`config.mk`:
```
export PLATFORM = ihp-sg13g2
export DESIGN_NAME = seq_comparator
export DESIGN_NICKNAME = d
export VERILOG_FILES = /design/src/rtl/seq_comparator_pkg.sv /design/src/rtl/seq_comparator_digit_compare.sv /design/src/rtl/seq_comparator.sv
export SDC_FILE = /design/constraint.sdc
export NUM_CORES = 1
export LEC_CHECK = 0
export ABC_CLOCK_PERIOD_IN_PS = 1550
export BUFFER_PORTS_ARGS = -buffer_cell sg13g2_buf_2
export CORE_MARGIN = 20
export CORE_UTILIZATION = 55
export DETAILED_ROUTE_END_ITERATION = 8
export PLACE_DENSITY = 0.77
export SLEW_MARGIN = 25
export SYNTH_ARGS = -nofsm -noshare
export SYNTH_HDL_FRONTEND = slang
export SYNTH_HIERARCHICAL = 1
export SYNTH_SLANG_ARGS = --single-unit
```
`constraint.sdc`:
```
create_clock -name clk -period 1.55 [get_ports clk]
set_input_delay 0.2325 -clock clk [delete_from_list [all_inputs] [get_ports clk]]
set_output_delay 0.2325 -clock clk [all_outputs]
set_load 0.005 [all_outputs]
```
`src/rtl/seq_comparator_pkg.sv`:
```
// Shared definitions for the sequential comparator: FSM encoding and result-flag bundle.
package seq_comparator_pkg;

   typedef enum logic [1:0] {
      IDLE = 2'd0,
      SCAN = 2'd1,
      DONE = 2'd2
   } state_t;

   typedef struct packed {
      logic gt;
      logic eq;
      logic lt;
   } flags_t;

   localparam flags_t FLAGS_NONE = '{gt: 1'b0, eq: 1'b0, lt: 1'b0};

   function automatic flags_t make_flags(input logic gt, input logic eq, input logic lt);
      flags_t f;
      f.gt = gt;
      f.eq = eq;
      f.lt = lt;
      return f;
   endfunction

endpackage

```
`src/rtl/seq_comparator_digit_compare.sv`:
```
// Gate-level magnitude compare of one DIGIT-wide slice; the MSB-first chain decides gt/lt.
module digit_compare
   import seq_comparator_pkg::*;
#(
   parameter int DIGIT = 4
) (
   input  logic [DIGIT-1:0] a,
   input  logic [DIGIT-1:0] b,
   output logic             gt,
   output logic             eq,
   output logic             lt
);

   wire [DIGIT-1:0] w_na;
   wire [DIGIT-1:0] w_nb;
   wire [DIGIT-1:0] w_bit_gt;
   wire [DIGIT-1:0] w_bit_lt;
   wire [DIGIT-1:0] w_bit_eq;
   wire [DIGIT-1:0] w_take_gt;
   wire [DIGIT-1:0] w_take_lt;
   wire [DIGIT:0]   w_gt_acc;
   wire [DIGIT:0]   w_lt_acc;
   wire [DIGIT:0]   w_eq_acc;

   assign w_gt_acc[DIGIT] = 1'b0;
   assign w_lt_acc[DIGIT] = 1'b0;
   assign w_eq_acc[DIGIT] = 1'b1;

   // A lower bit only decides the result while every higher bit is still equal.
   genvar gi;
   generate
      for (gi = DIGIT - 1; gi >= 0; gi = gi - 1) begin : g_bit
         not  u_na     (w_na[gi], a[gi]);
         not  u_nb     (w_nb[gi], b[gi]);
         and  u_bgt    (w_bit_gt[gi], a[gi], w_nb[gi]);
         and  u_blt    (w_bit_lt[gi], w_na[gi], b[gi]);
         xnor u_beq    (w_bit_eq[gi], a[gi], b[gi]);
         and  u_tgt    (w_take_gt[gi], w_eq_acc[gi+1], w_bit_gt[gi]);
         and  u_tlt    (w_take_lt[gi], w_eq_acc[gi+1], w_bit_lt[gi]);
         or   u_gacc   (w_gt_acc[gi], w_gt_acc[gi+1], w_take_gt[gi]);
         or   u_lacc   (w_lt_acc[gi], w_lt_acc[gi+1], w_take_lt[gi]);
         and  u_eacc   (w_eq_acc[gi], w_eq_acc[gi+1], w_bit_eq[gi]);
      end
   endgenerate

   buf u_gt_out (gt, w_gt_acc[0]);
   buf u_lt_out (lt, w_lt_acc[0]);
   buf u_eq_out (eq, w_eq_acc[0]);

endmodule

```
`src/rtl/seq_comparator.sv`:
```
// Multi-cycle magnitude comparator: scans DIGIT bits per cycle from the MSB and stops
// at the first differing slice; signed mode uses the offset-binary trick at capture.
module seq_comparator
   import seq_comparator_pkg::*;
#(
   parameter int WIDTH = 16,
   parameter int DIGIT = 4
) (
   input  logic             clk,
   input  logic             rst_n,
   input  logic             in_valid,
   output logic             in_ready,
   input  logic [WIDTH-1:0] A,
   input  logic [WIDTH-1:0] B,
   input  logic             signed_mode,
   output logic             out_valid,
   input  logic             out_ready,
   output logic             A_gt_B,
   output logic             A_eq_B,
   output logic             A_lt_B
);

   localparam int NSLICE = (DIGIT > 0) ? WIDTH / DIGIT : 1;
   localparam int IDX_W  = (NSLICE > 1) ? $clog2(NSLICE) : 1;
   localparam logic [IDX_W-1:0] IDX_TOP  = IDX_W'(NSLICE - 1);
   localparam logic [WIDTH-1:0] MSB_MASK = WIDTH'(1) << (WIDTH - 1);

   generate
      if ((DIGIT < 1) || (DIGIT > WIDTH) || ((WIDTH % DIGIT) != 0)) begin : g_bad_params
         $error("seq_comparator: WIDTH must be a positive multiple of DIGIT");
      end
   endgenerate

   state_t           r_state;
   state_t           w_state_next;
   logic [WIDTH-1:0] r_a;
   logic [WIDTH-1:0] w_a_next;
   logic [WIDTH-1:0] r_b;
   logic [WIDTH-1:0] w_b_next;
   logic [IDX_W-1:0] r_idx;
   logic [IDX_W-1:0] w_idx_next;
   flags_t           r_flags;
   flags_t           w_flags_next;

   logic [DIGIT-1:0] w_slice_a;
   logic [DIGIT-1:0] w_slice_b;
   logic             w_dc_gt;
   logic             w_dc_eq;
   logic             w_dc_lt;

   // Operands are shifted left each SCAN cycle, so the active slice is always the top one.
   assign w_slice_a = r_a[WIDTH-1 -: DIGIT];
   assign w_slice_b = r_b[WIDTH-1 -: DIGIT];

   digit_compare #(
      .DIGIT (DIGIT)
   ) u_digit_compare (
      .a  (w_slice_a),
      .b  (w_slice_b),
      .gt (w_dc_gt),
      .eq (w_dc_eq),
      .lt (w_dc_lt)
   );

   always_ff @(posedge clk or negedge rst_n) begin
      if (!rst_n) begin
         r_state <= IDLE;
         r_a     <= '0;
         r_b     <= '0;
         r_idx   <= '0;
         r_flags <= FLAGS_NONE;
      end else begin
         r_state <= w_state_next;
         r_a     <= w_a_next;
         r_b     <= w_b_next;
         r_idx   <= w_idx_next;
         r_flags <= w_flags_next;
      end
   end

   always_comb begin
      w_state_next = r_state;
      w_a_next     = r_a;
      w_b_next     = r_b;
      w_idx_next   = r_idx;
      w_flags_next = r_flags;
      in_ready     = 1'b0;
      out_valid    = 1'b0;

      case (r_state)
         IDLE: begin
            in_ready = 1'b1;
            if (in_valid) begin
               // Flipping both sign bits maps two's complement onto an unsigned order.
               w_a_next     = signed_mode ? (A ^ MSB_MASK) : A;
               w_b_next     = signed_mode ? (B ^ MSB_MASK) : B;
               w_idx_next   = IDX_TOP;
               w_flags_next = FLAGS_NONE;
               w_state_next = SCAN;
            end
         end

         SCAN: begin
            if (!w_dc_eq) begin
               w_flags_next = make_flags(w_dc_gt, 1'b0, w_dc_lt);
               w_state_next = DONE;
            end else if (r_idx == '0) begin
               w_flags_next = make_flags(1'b0, 1'b1, 1'b0);
               w_state_next = DONE;
            end else begin
               w_idx_next = r_idx - 1'b1;
               w_a_next   = r_a << DIGIT;
               w_b_next   = r_b << DIGIT;
            end
         end

         DONE: begin
            out_valid = 1'b1;
            if (out_ready) begin
               w_flags_next = FLAGS_NONE;
               w_state_next = IDLE;
            end
         end

         default: begin
            w_flags_next = FLAGS_NONE;
            w_state_next = IDLE;
         end
      endcase
   end

   assign A_gt_B = r_flags.gt;
   assign A_eq_B = r_flags.eq;
   assign A_lt_B = r_flags.lt;

endmodule

```
Yosys cells after proc, flatten, opt, wreduce, memory -nomap -nowiden
Cells that the tools add are included.
{"block": "word_totals", "regBits": 39, "latchBits": 0, "ram_bits": 0, "rom_bits": 0, "inputBits": 37, "out_inout_bits": 5, "wordCells": 83, "n_memories": 0}
{"block": "op_classes", "addsub": 1, "mul": 0, "div": 0, "n_lt_le_gt_ge": 0, "eq_ne": 7, "shifts": 0, "n_mux": 26, "n_bitwise": 37, "n_reduce_logical": 5}
{"operator": "2-to-1 mux 16 bit", "count": 8}
{"operator": "case mux 16 bit (2 select lines)", "count": 2}
{"operator": "bitwise AND 1 bit", "count": 17}
{"operator": "2-to-1 mux 2 bit", "count": 7}
{"operator": "2-to-1 mux 3 bit", "count": 4}
{"operator": "inverter 1 bit", "count": 10}
{"operator": "case mux 3 bit (3 select lines)", "count": 1}
{"operator": "!= test 2 bit (second input constant)", "count": 4}
{"operator": "OR 1 bit", "count": 6}
{"operator": "case mux 2 bit (3 select lines)", "count": 1}
{"operator": "zero test 2 bit", "count": 2}
{"operator": "case mux 2 bit (2 select lines)", "count": 1}
{"operator": "AND reduction 4 bit", "count": 1}
{"operator": "bitwise XNOR 1 bit", "count": 4}
{"operator": "!= test 3 bit (second input constant)", "count": 1}
{"operator": "AND reduction 3 bit", "count": 1}
{"operator": "equality test 2 x 1 -> 1 bit (second input constant)", "count": 1}
{"operator": "equality test 2 bit (second input constant)", "count": 1}
{"operator": "2-to-1 mux 1 bit", "count": 2}
{"operator": "nonzero test 2 bit", "count": 1}
{"operator": "subtractor 2 x 1 -> 2 bit (second input constant)", "count": 1}

Depth between registers and ports, before layout
Gate-level depths: netlist of run 1.
{"block": "logic_depth", "word_depth": 8, "ltp_mapped": 8, "depth_no_buf": 7}

Cells and area by module
The synthesis of run 1 kept the hierarchy.
{"module": "seq_comparator", "instances": 1, "cells_each": 159, "area_per_inst_um2": 3436.5, "seq_area_each_um2": 1910.6}
{"module": "digit_compare", "instances": 1, "cells_each": 26, "area_per_inst_um2": 257.6, "seq_area_each_um2": 0.0}

Worst setup path after synthesis of run 1
Ideal clock, no wire load.
{"block": "synth_timing", "kind": "register -> register", "from": "register r_b[14]", "to": "register r_a[13]", "setup_time_ns": 0.122, "arrival_time_ns": 1.140, "t_required_ns": 1.428, "slack_ns": 0.288, "stages_incl_launch_ff": 9, "path_buffers": 2, "period_less_slack_ns": 1.262, "path_cell_list": "dfrbpq_1 > nand2b_2 > nand4_1 > nor4_2 > nand3b_1 > a21oi_2 > buf_8 > buf_16 > mux2_1"}
{"block": "synth_between", "elab_chain_len": 6}
{"item": "start, declared", "line": "seq_comparator.sv:38", "text": "logic [WIDTH-1:0] r_b;"}
{"item": "start signal, assigned", "line": "seq_comparator.sv:75", "text": "r_b <= w_b_next;"}
{"item": "bitwise XNOR 1 bit", "line": "seq_comparator_digit_compare.sv:37", "text": "xnor u_beq (w_bit_eq[gi], a[gi], b[gi]);"}
{"item": "bitwise AND 1 bit (3 in series)", "line": "seq_comparator_digit_compare.sv:42", "text": "and u_eacc (w_eq_acc[gi], w_eq_acc[gi+1], w_bit_eq[gi]);"}
{"item": "via w_dc_eq", "line": "seq_comparator.sv:48", "text": "logic w_dc_eq;"}
{"item": "!= test 2 bit (no source line)"}
{"item": "AND reduction 4 bit (no source line)"}
{"item": "end signal, assigned", "line": "seq_comparator.sv:74", "text": "r_a <= w_a_next;"}
{"item": "end, declared", "line": "seq_comparator.sv:36", "text": "logic [WIDTH-1:0] r_a;"}
The timed path passes the listed nets, and every way through them passes these cells.
A chain may end at the register's enable or synchronous reset.

Final worst setup path of run 1
{"block": "layout_timing", "from": "register r_b[14]", "to": "register r_b[1]"}
{"block": "layout_between", "elab_chain_len": 6}
{"item": "bitwise XNOR 1 bit", "line": "seq_comparator_digit_compare.sv:37"}
{"item": "bitwise AND 1 bit (3 in series)", "line": "seq_comparator_digit_compare.sv:42"}
{"item": "via w_dc_eq", "line": "seq_comparator.sv:48"}
{"item": "!= test 2 bit (no source line)"}
{"item": "AND reduction 4 bit (no source line)"}
The timed path passes the listed nets, and every way through them passes these cells.

==> flow_summary.yaml, run 1 <==
synth:
  ys_seq_area_share_pct: 51.7
  netlist_instances: 185
  syn_area_per_cell_um2: 20.0
  synth_area_um2: 3690
  ys_types: 26
  ys_ff_latch: 39
  syn_nets: 222
  yosys_warnings: 4
clock_network:
  cts_tree: "done"
  clock-sinks: 39
  htree_num_levels: 3
  ctsHoldBuffers: 0
  cts_buffers: 9
  clockRootBuffer: "buf_4"
  clk_pin_slew_worst_paths_ps: 40
  worstSkewPairLatency_ps: 230
  cts_buffer_depth: 2
job:
  max_cap_violations: 0
route:
  firstDrtPassIters: 4
  postRouteAntennaNets: 0
  finalWirelength_um: 6050
  drc: 0
  drt_iter0_drc: 56
  wl_per_cell_um: 24.2
  viasPerCell: 5.75
  dr_total_vias: 1438
finish:
  drive_gt1_share_pct: 24.8
  fill_cells: 287
  synthToLayoutAreaGrowth_pct: 13.4
  diodes: 0
  layout_commonest_cell: "buf_2"
  final_nets: 288
  layout_common_cells: "45 x buf_2, 40 x mux2_1, 39 x dfrbpq_1, 21 x nand2_1"
floorplan:
  coreArea_um2: 6170
  die_y_um: 122
  die_area_um2: 14900
  num_rows: 20
  ios: 42
  dieWidth_um: 122
  initial_core_util_pct: 59.9
  num_tap_cells: 0
run_status:
  run_status: "finished clean"
hold_path:
  hold_class: "input pin to register"
grt:
  grt_pass1_wl_um: 9750
  antenna_found_initial: 0
  grt_max_degree: 9
  first_global_vias: 1585
  overflow: 0
  track_usage_pct: 6.21
timing:
  clock_skew_ps: 3.11
  min_period_ps: 1430
  period_share_pct: 92.0
  slew_viol_final: 0
  hold_viol: 0
  setup_viol: 0
  tightest_slew_ps: 218
  slew-limit-headroom_pct: 91.3
  rsz0062_at_grt: "yes"
  holdWs_ps: 161
  drv_fanout: 0
  timing.final.ws_setup_ps: 124
  fmax_mhz: 701
critical_path:
  worstPathArrival_ps: 1540
  crit_required_ps: 1660
  start_kind: "register"
  path_class: "register to register"
  crit_path_end_kind: "register"
  crit_fanout: 8
pwr:
  seqPwrFrac_pct: 57.3
  power.switching_mw: 0.913
  leakagePower_nw: 153
  peakVddDrop_mv: 5.42
  power_frac_clock_pct: 11.4
  power.internal_mw: 2.88
  switching_share_pct: 24.0
  p_total_mw: 3.80
  combPwrFrac_pct: 31.3
  power_density_nw_per_um2: 907
place:
  routabilityCongestion: 0.523
  dpl.hpwl_um: 4890
  port_buffers: 41
  dp_worst_setup_slack_ps: 56.6
## power groups by stage
stage,registers (mW),clock network (mW),logic (mW)
after floorplan,2.13,0,1.07
after global placement,2.18,0,1.13
after detailed placement,2.20,0,1.17
after CTS,2.18,0.447,1.17
after global routing,2.22,0.486,1.30
final,2.18,0.434,1.19
## metal layers
layer   routed length (um)  share of wire, %  vias up  track usage, %
Metal4                  93               1.5        0               0
Metal2                3360                55      621            15.5
Metal3                2610                43       26            9.97
Metal1                   -                 -      791               -
Metal5                   0                 0        -               0
## cells by family (layout without fill, tap and decap cells)
| logic type | after synthesis | after routing | share of synthesized area [%] |
|---|---|---|---|
| AND/OR/NAND/NOR | 51 | 51 | 12.1 |
| multiplexers | 40 | 40 | 19.6 |
| flip-flops | 39 | 39 | 51.7 |
| AO/OA/AOI/OAI | 31 | 31 | 8.25 |
| buffers and inverters | 21 | 86 | 7.07 |
| XOR/XNOR | 3 | 3 | 1.18 |
## state kept, by name, indices dropped and copies added (netlist names)
register / cells
r_state: 2
A_eq_B: 1
A_gt_B: 1
A_lt_B: 1
r_idx: 2
r_b: 16
r_a: 16
## area by class of cell
| type | count | area, um^2 | share of cell area, % |
|---|---|---|---|
| repair buffers | 64 | 553 | 13.2 |
| multi-input cells | 125 | 1520 | 36.4 |
| flip-flops and latches | 39 | 1910 | 45.6 |
| inverters | 12 | 65.3 | 1.56 |
| clock inverters | 1 | 5.44 | 0.130 |
| clock buffers | 9 | 131 | 3.12 |
## what timing repair did
action / 4_1_cts / 5_1_grt
setup buffers: 0 / 1
setup endpoints to repair: 0 / 19
resized for setup: 0 / 4
## metrics by stage
| stage | setup TNS [ps] | cell area [um^2] | utilization, % | instances |
|---|---|---|---|---|
| 2_1_floorplan | 0 | 3690 | - | 185 |
| 3_3_place_gp | 0 | 4030 | 65.4 | 239 |
| 3_5_place_dp | 0 | 4030 | 65.4 | 239 |
| 4_1_cts | 0 | 4170 | 67.6 | 249 |
| 5_1_grt | -142 | 4190 | 67.9 | 250 |
| 6_report | 0 | 4190 | 67.9 | 250 |
## path summary, 6_finish.rpt
kind | startpoint | endpoint | depth (start not counted) | slack, ps
setup / recovery | r_b[14] | r_b[1] | 8 | 120
hold / removal | B[0] | r_b[0] | 3 | 160
setup reg to reg | r_b[14] | r_b[1] | 8 | 120
hold reg to reg | A_eq_B | A_eq_B | 2 | 300
max in group asynchronous | rst_n | r_b[9] | 3 | 880
min in group asynchronous | rst_n | r_idx[0] | 1 | 230
## cells in the mapped netlist, drive strengths merged
cell | count | share of area (%)
nand4 | 1 | 0.29
nor3 | 2 | 0.49
a21oi | 9 | 2.4
nand2b | 7 | 2.3
nand2 | 21 | 4.1
a21o | 2 | 0.69
nor2b | 2 | 0.49
inv | 12 | 1.8
nor2 | 11 | 2.3
dfrbpq | 39 | 52
nor4 | 1 | 0.59
a221oi | 2 | 0.79
or2 | 2 | 0.49
o21ai | 18 | 4.4
mux2 | 40 | 20
xnor2 | 2 | 0.79
nand3b | 1 | 0.34
buf | 9 | 5.3
and2 | 3 | 0.74
xor2 | 1 | 0.39
## worst max-delay path, cell delays in order, from the launching register on
cell and delay (ps):
dfrbpq_1 210, nand2b_2 120, nand4_1 150, nor4_2 210, nand3b_1 140, a21oi_2 130, buf_2 170, buf_1 120
o21ai_1 60
No activity file was read; power rests on OpenSTA's default activity.
==> run 2: changes to the inputs <==
Settings changed: CORE_MARGIN 20 to 22, SETUP_SLACK_MARGIN from default to 0.15.
==> run 2 against run 1 <==
  * Total power rose by 3.1%
  * Utilization shrank 1.7 points
  * Combinational power up 9%
  * Non-clock buffer count grew 3
  * Largest cell class unchanged
  * Largest power group unchanged
==> flow_summary.yaml, run 2 (synthesis results as in run 1) <==
route:
  postRouteAntennaNets: 0
  finalWirelength_um: 6100
  wl_per_cell_um: 24.1
  wl_metal3_um: 2690
  dr_total_vias: 1435
  metal2Wirelength_um: 3370
  firstDrtPassIters: 4
  viasPerCell: 5.67
  wl_metal4_um: 46
  drt_iter0_drc: 49
  drc: 0
finish:
  reg_top3: "r_a x16, r_b x16"
  final_cell_count_no_fill: 253
  final_area_um2: 4290
  layout_commonest_cell: "buf_2"
  diodes: 0
  synthToLayoutAreaGrowth_pct: 16.0
  drive_gt1_share_pct: 26.5
  fin_util_pct: 66.2
  layout_common_cells: "43 x buf_2, 40 x mux2_1, 36 x dfrbpq_1, 21 x nand2_1, 19 x buf_1"
  final_nets: 291
clock_network:
  clock-sinks: 39
  clk_pin_slew_worst_paths_ps: 40
  clockRootBuffer: "buf_4"
  ctsHoldBuffers: 0
  worstSkewPairLatency_ps: 220
  cts_tree: "done"
  htree_num_levels: 3
  cts_buffers: 9
  cts_buffer_depth: 2
timing:
  drv_fanout: 0
  clock_skew_ps: 5.98
  timing.final.ws_setup_ps: 221
  fmax_mhz: 752
  tightest_slew_ps: 238
  tns_ps: 0
  period_share_pct: 85.8
  slew_viol_final: 0
  hold_viol: 0
  slew-limit-headroom_pct: 90.5
  min_period_ps: 1330
  setup_viol: 0
  rsz0062_at_grt: "no"
floorplan:
  dieWidth_um: 126
  num_tap_cells: 0
  die_y_um: 126
  num_rows: 21
  coreArea_um2: 6480
  die_area_um2: 15900
  initial_core_util_pct: 57.0
  ios: 42
place:
  routabilityCongestion: 0.518
  dp_cells: 238
  port_buffers: 41
  dp_worst_setup_slack_ps: 41.3
  postPlaceCellArea_um2: 4090
  dpl.hpwl_um: 4770
pwr:
  leakagePower_nw: 166
  power_density_nw_per_um2: 913
  peakVddDrop_mv: 5.59
grt:
  track_usage_pct: 5.54
  grt_pass1_wl_um: 9530
  overflow: 0
  antenna_found_initial: 0
  first_global_vias: 1539
  grt_max_degree: 9
critical_path:
  crit_fanout: 8
  start_kind: "register"
  crit_path_end_kind: "register"
  crit_required_ps: 1650
  path_class: "register to register"
  worstPathArrival_ps: 1430
run_status:
  run_status: "finished clean"
job:
  max_cap_violations: 0
hold_path:
  hold_class: "input pin to register"
## run 2: worst max-delay path, stage by stage, from the launching register on
cell      delay (ps)
dfrbpq_2         210
nand2b_2         100
nand4_1          140
nor4_2           150
nand3b_1         150
a21oi_2          110
buf_8            110
buf_8             80
mux2_1           150
## run 2: area by class of cell
type / count / area, um^2
fillers: 317 / 2190
flip-flops and latches: 39 / 1920
multi-input cells: 125 / 1520
repair buffers: 67 / 646
clock buffers: 9 / 131
inverters: 12 / 65.3
clock inverters: 1 / 5.44
## run 2: worst paths after layout
| path | start | end | slack, ps | depth (start not counted) |
|---|---|---|---|---|
| min in group asynchronous | rst_n | r_a[2] | 220 | 1 |
| max in group asynchronous | rst_n | r_b[10] | 860 | 3 |
| min reg2reg | A_eq_B | A_eq_B | 290 | 2 |
| min | A[3] | r_a[3] | 170 | 3 |
| max reg2reg | r_a[12] | r_a[4] | 220 | 8 |
| max | r_a[12] | r_a[4] | 220 | 8 |
## run 2: repair_timing
item	CTS	global route
pin swaps	1	4
endpoints found under the setup margin	34	34
resized for setup	0	4
setup buffers	2	3
## run 2: metrics by stage
step	hold WS (ps)	power [mW]
after floorplan	269	3.20
after global placement	270	3.40
after detailed placement	276	3.44
after CTS	157	3.90
after global routing	142	4.11
final	166	3.91
## run 2: report_power, final
part	switching, mW	internal [mW]
clock	0.217	0.214
sequential	0.191	2.00
combinational	0.530	0.765
total	0.938	2.98
## run 2: routing by layer
metal | track usage, % | part of all wire [%] | vias up
Metal2 | 14.0 | 55 | 630
Metal1 | - | - | 792
Metal3 | 8.85 | 44 | 13
Metal4 | 0 | 0.75 | 0
Metal5 | 0 | 0 | -
==> run 3: changes to the inputs <==
Settings changed: CORE_MARGIN 22 to 20.
==> run 3 against run 2 <==
  * First-iteration DRC count up 57%
  * Non-clock buffer count up 9
  * Fmax down 4.8%
  * Die area down 6.3%
  * Sequential power about the same
  * Combinational power up 5%
  * Critical endpoint is now r_a[10]
==> flow_summary.yaml, run 3 (synthesis results as in run 1) <==
critical_path:
  worstPathArrival_ps: 1510
  path_class: "register to register"
  start_kind: "register"
  critPathCapture: "r_a[10]"
  path_delay_family: "simple AND/OR/NAND/NOR gates"
  crit_path_end_kind: "register"
  cp.depth: 8
  crit_path_start: "r_a[12]"
  r2r_cells: 8
  crit_buf_inv: 2
  crit_required_ps: 1660
  crit_fanout: 8
  r2r_end: "r_a[10]"
  critPathSlowestCell: "nor4_2"
  crit_chain: "nand2b_2, nand4_1, nor4_2, nand3b_1, a21oi_2, buf_2, buf_8, mux2_1"
  cp_slowest_stage_delay_ps: 210
  r2r-start: "r_a[12]"
  r2r_slack_ps: 150
clock_network:
  clock-sinks: 39
  clockRootBuffer: "buf_4"
  cts_buffers: 9
  cts_buffer_depth: 2
  cts_tree: "done"
  clk_pin_slew_worst_paths_ps: 40
  htree_num_levels: 3
  worstSkewPairLatency_ps: 230
grt:
  grtUsagemetal2_pct: 15.5
  grt_pass1_wl_um: 9780
  track_usage_pct: 6.22
  overflow: 0
  top_usage_layer: "Metal2"
  grt_use_metal3_pct: 10.0
  grt_max_degree: 9
  antenna_found_initial: 0
  grtUsagemetal4_pct: 0
  first_global_vias: 1584
route:
  finalWirelength_um: 6240
  wl_per_cell_um: 23.8
  dr_total_vias: 1503
  drc: 0
  metal2Wirelength_um: 3480
  drt_iter0_drc: 77
  postRouteAntennaNets: 0
  viasPerCell: 5.74
  firstDrtPassIters: 4
  wl_metal3_um: 2640
  wl_metal4_um: 115
timing:
  setup_viol: 0
  drv_fanout: 0
  period_share_pct: 90.1
  rsz0062_at_grt: "yes"
  clock_skew_ps: 2.52
  slew-limit-headroom_pct: 91.3
  min_period_ps: 1400
  hold_viol: 0
  slew_viol_final: 0
  tns_ps: 0
  fmax_mhz: 716
  tightest_slew_ps: 217
floorplan:
  ios: 42
  coreArea_um2: 6170
  dieWidth_um: 122
  num_rows: 20
  die_area_um2: 14900
  num_tap_cells: 0
  initial_core_util_pct: 59.9
  die_y_um: 122
finish:
  final_nets: 300
  synthToLayoutAreaGrowth_pct: 18.4
  multi_input_area_um2: 1520
  fill_cells: 266
  drive_gt1_share_pct: 27.5
  diodes: 0
  layout_common_cells: "46 x buf_2, 40 x mux2_1, 35 x dfrbpq_1, 24 x buf_1, 21 x nand2_1"
  reg_top3: "r_a x16, r_b x16"
  regArea_um2: 1920
  layout_commonest_cell: "buf_2"
hold_path:
  min_from: "B[0]"
  min_path_cells: 3
  hold_class: "input pin to register"
pwr:
  power_density_nw_per_um2: 909
  peakVddDrop_mv: 4.07
  leakagePower_nw: 148
  p_total_mw: 3.98
run_status:
  run_status: "finished clean"
place:
  routabilityCongestion: 0.523
  dpl.hpwl_um: 4890
  port_buffers: 41
job:
  max_cap_violations: 0
==> run 3: changes by cell type in the layout (fill, tap and decap cells not counted) <==
cell and change:
buf_2 +3, dfrbpq_2 +1, dfrbpq_1 -1, buf_8 +1, buf_1 +5
==> run 3: repair_timing <==
item | CTS | global route
hold endpoints to repair | 0 | 0
pin swaps | 1 | 4
setup buffers | 0 | 13
setup endpoints to repair | 27 | 31
hold buffers | 0 | 0
resized for setup | 6 | 15
==> run 3: routing by layer <==
metal   share of wire (%)  vias up
Metal5                  0        -
Metal4                1.8        0
Metal1                  -      815
Metal2                 56      663
Metal3                 42       25
==> run 3: worst min-delay path by stage <==
| stage | endpoint | slack, ps |
|---|---|---|
| 4_1_cts | r_b[0] | 150 |
| 5_1_grt | r_b[0] | 140 |
| 3_3_place_gp | A_eq_B | 270 |
| 6_report | r_b[0] | 160 |
| 3_5_place_dp | A_eq_B | 280 |
| 2_1_floorplan | A_eq_B | 270 |
==> run 3: cell type report <==
type | count | share of cell area, %
clock buffer | 9 | 2.99
clock inverter | 1 | 0.124
inverter | 12 | 1.49
multi-input combinational | 125 | 34.8
sequential | 39 | 43.8
timing repair buffer | 76 | 16.8
==> run 3: stage by stage <==
stage	std cells	utilization [%]	setup WS (ps)	hold WS, ps	cell area, um^2
2_1_floorplan	185	-	288	269	3690
3_3_place_gp	239	65.4	125	273	4030
3_5_place_dp	239	65.4	56.6	278	4030
4_1_cts	249	67.9	171	148	4190
5_1_grt	262	70.9	47.4	136	4370
6_report	262	70.9	154	162	4370
==> run 3: worst reg2reg max path: stages, from the launching register on <==
cell	delay, ps
dfrbpq_2	200
nand2b_2	100
nand4_1	150
nor4_2	210
nand3b_1	140
a21oi_2	140
buf_2	110
buf_8	90
mux2_1	160
==> run 3: power breakdown <==
group          switching, mW  internal [mW]
Sequential             0.188           2.00
Clock                  0.217          0.214
Combinational          0.544          0.814
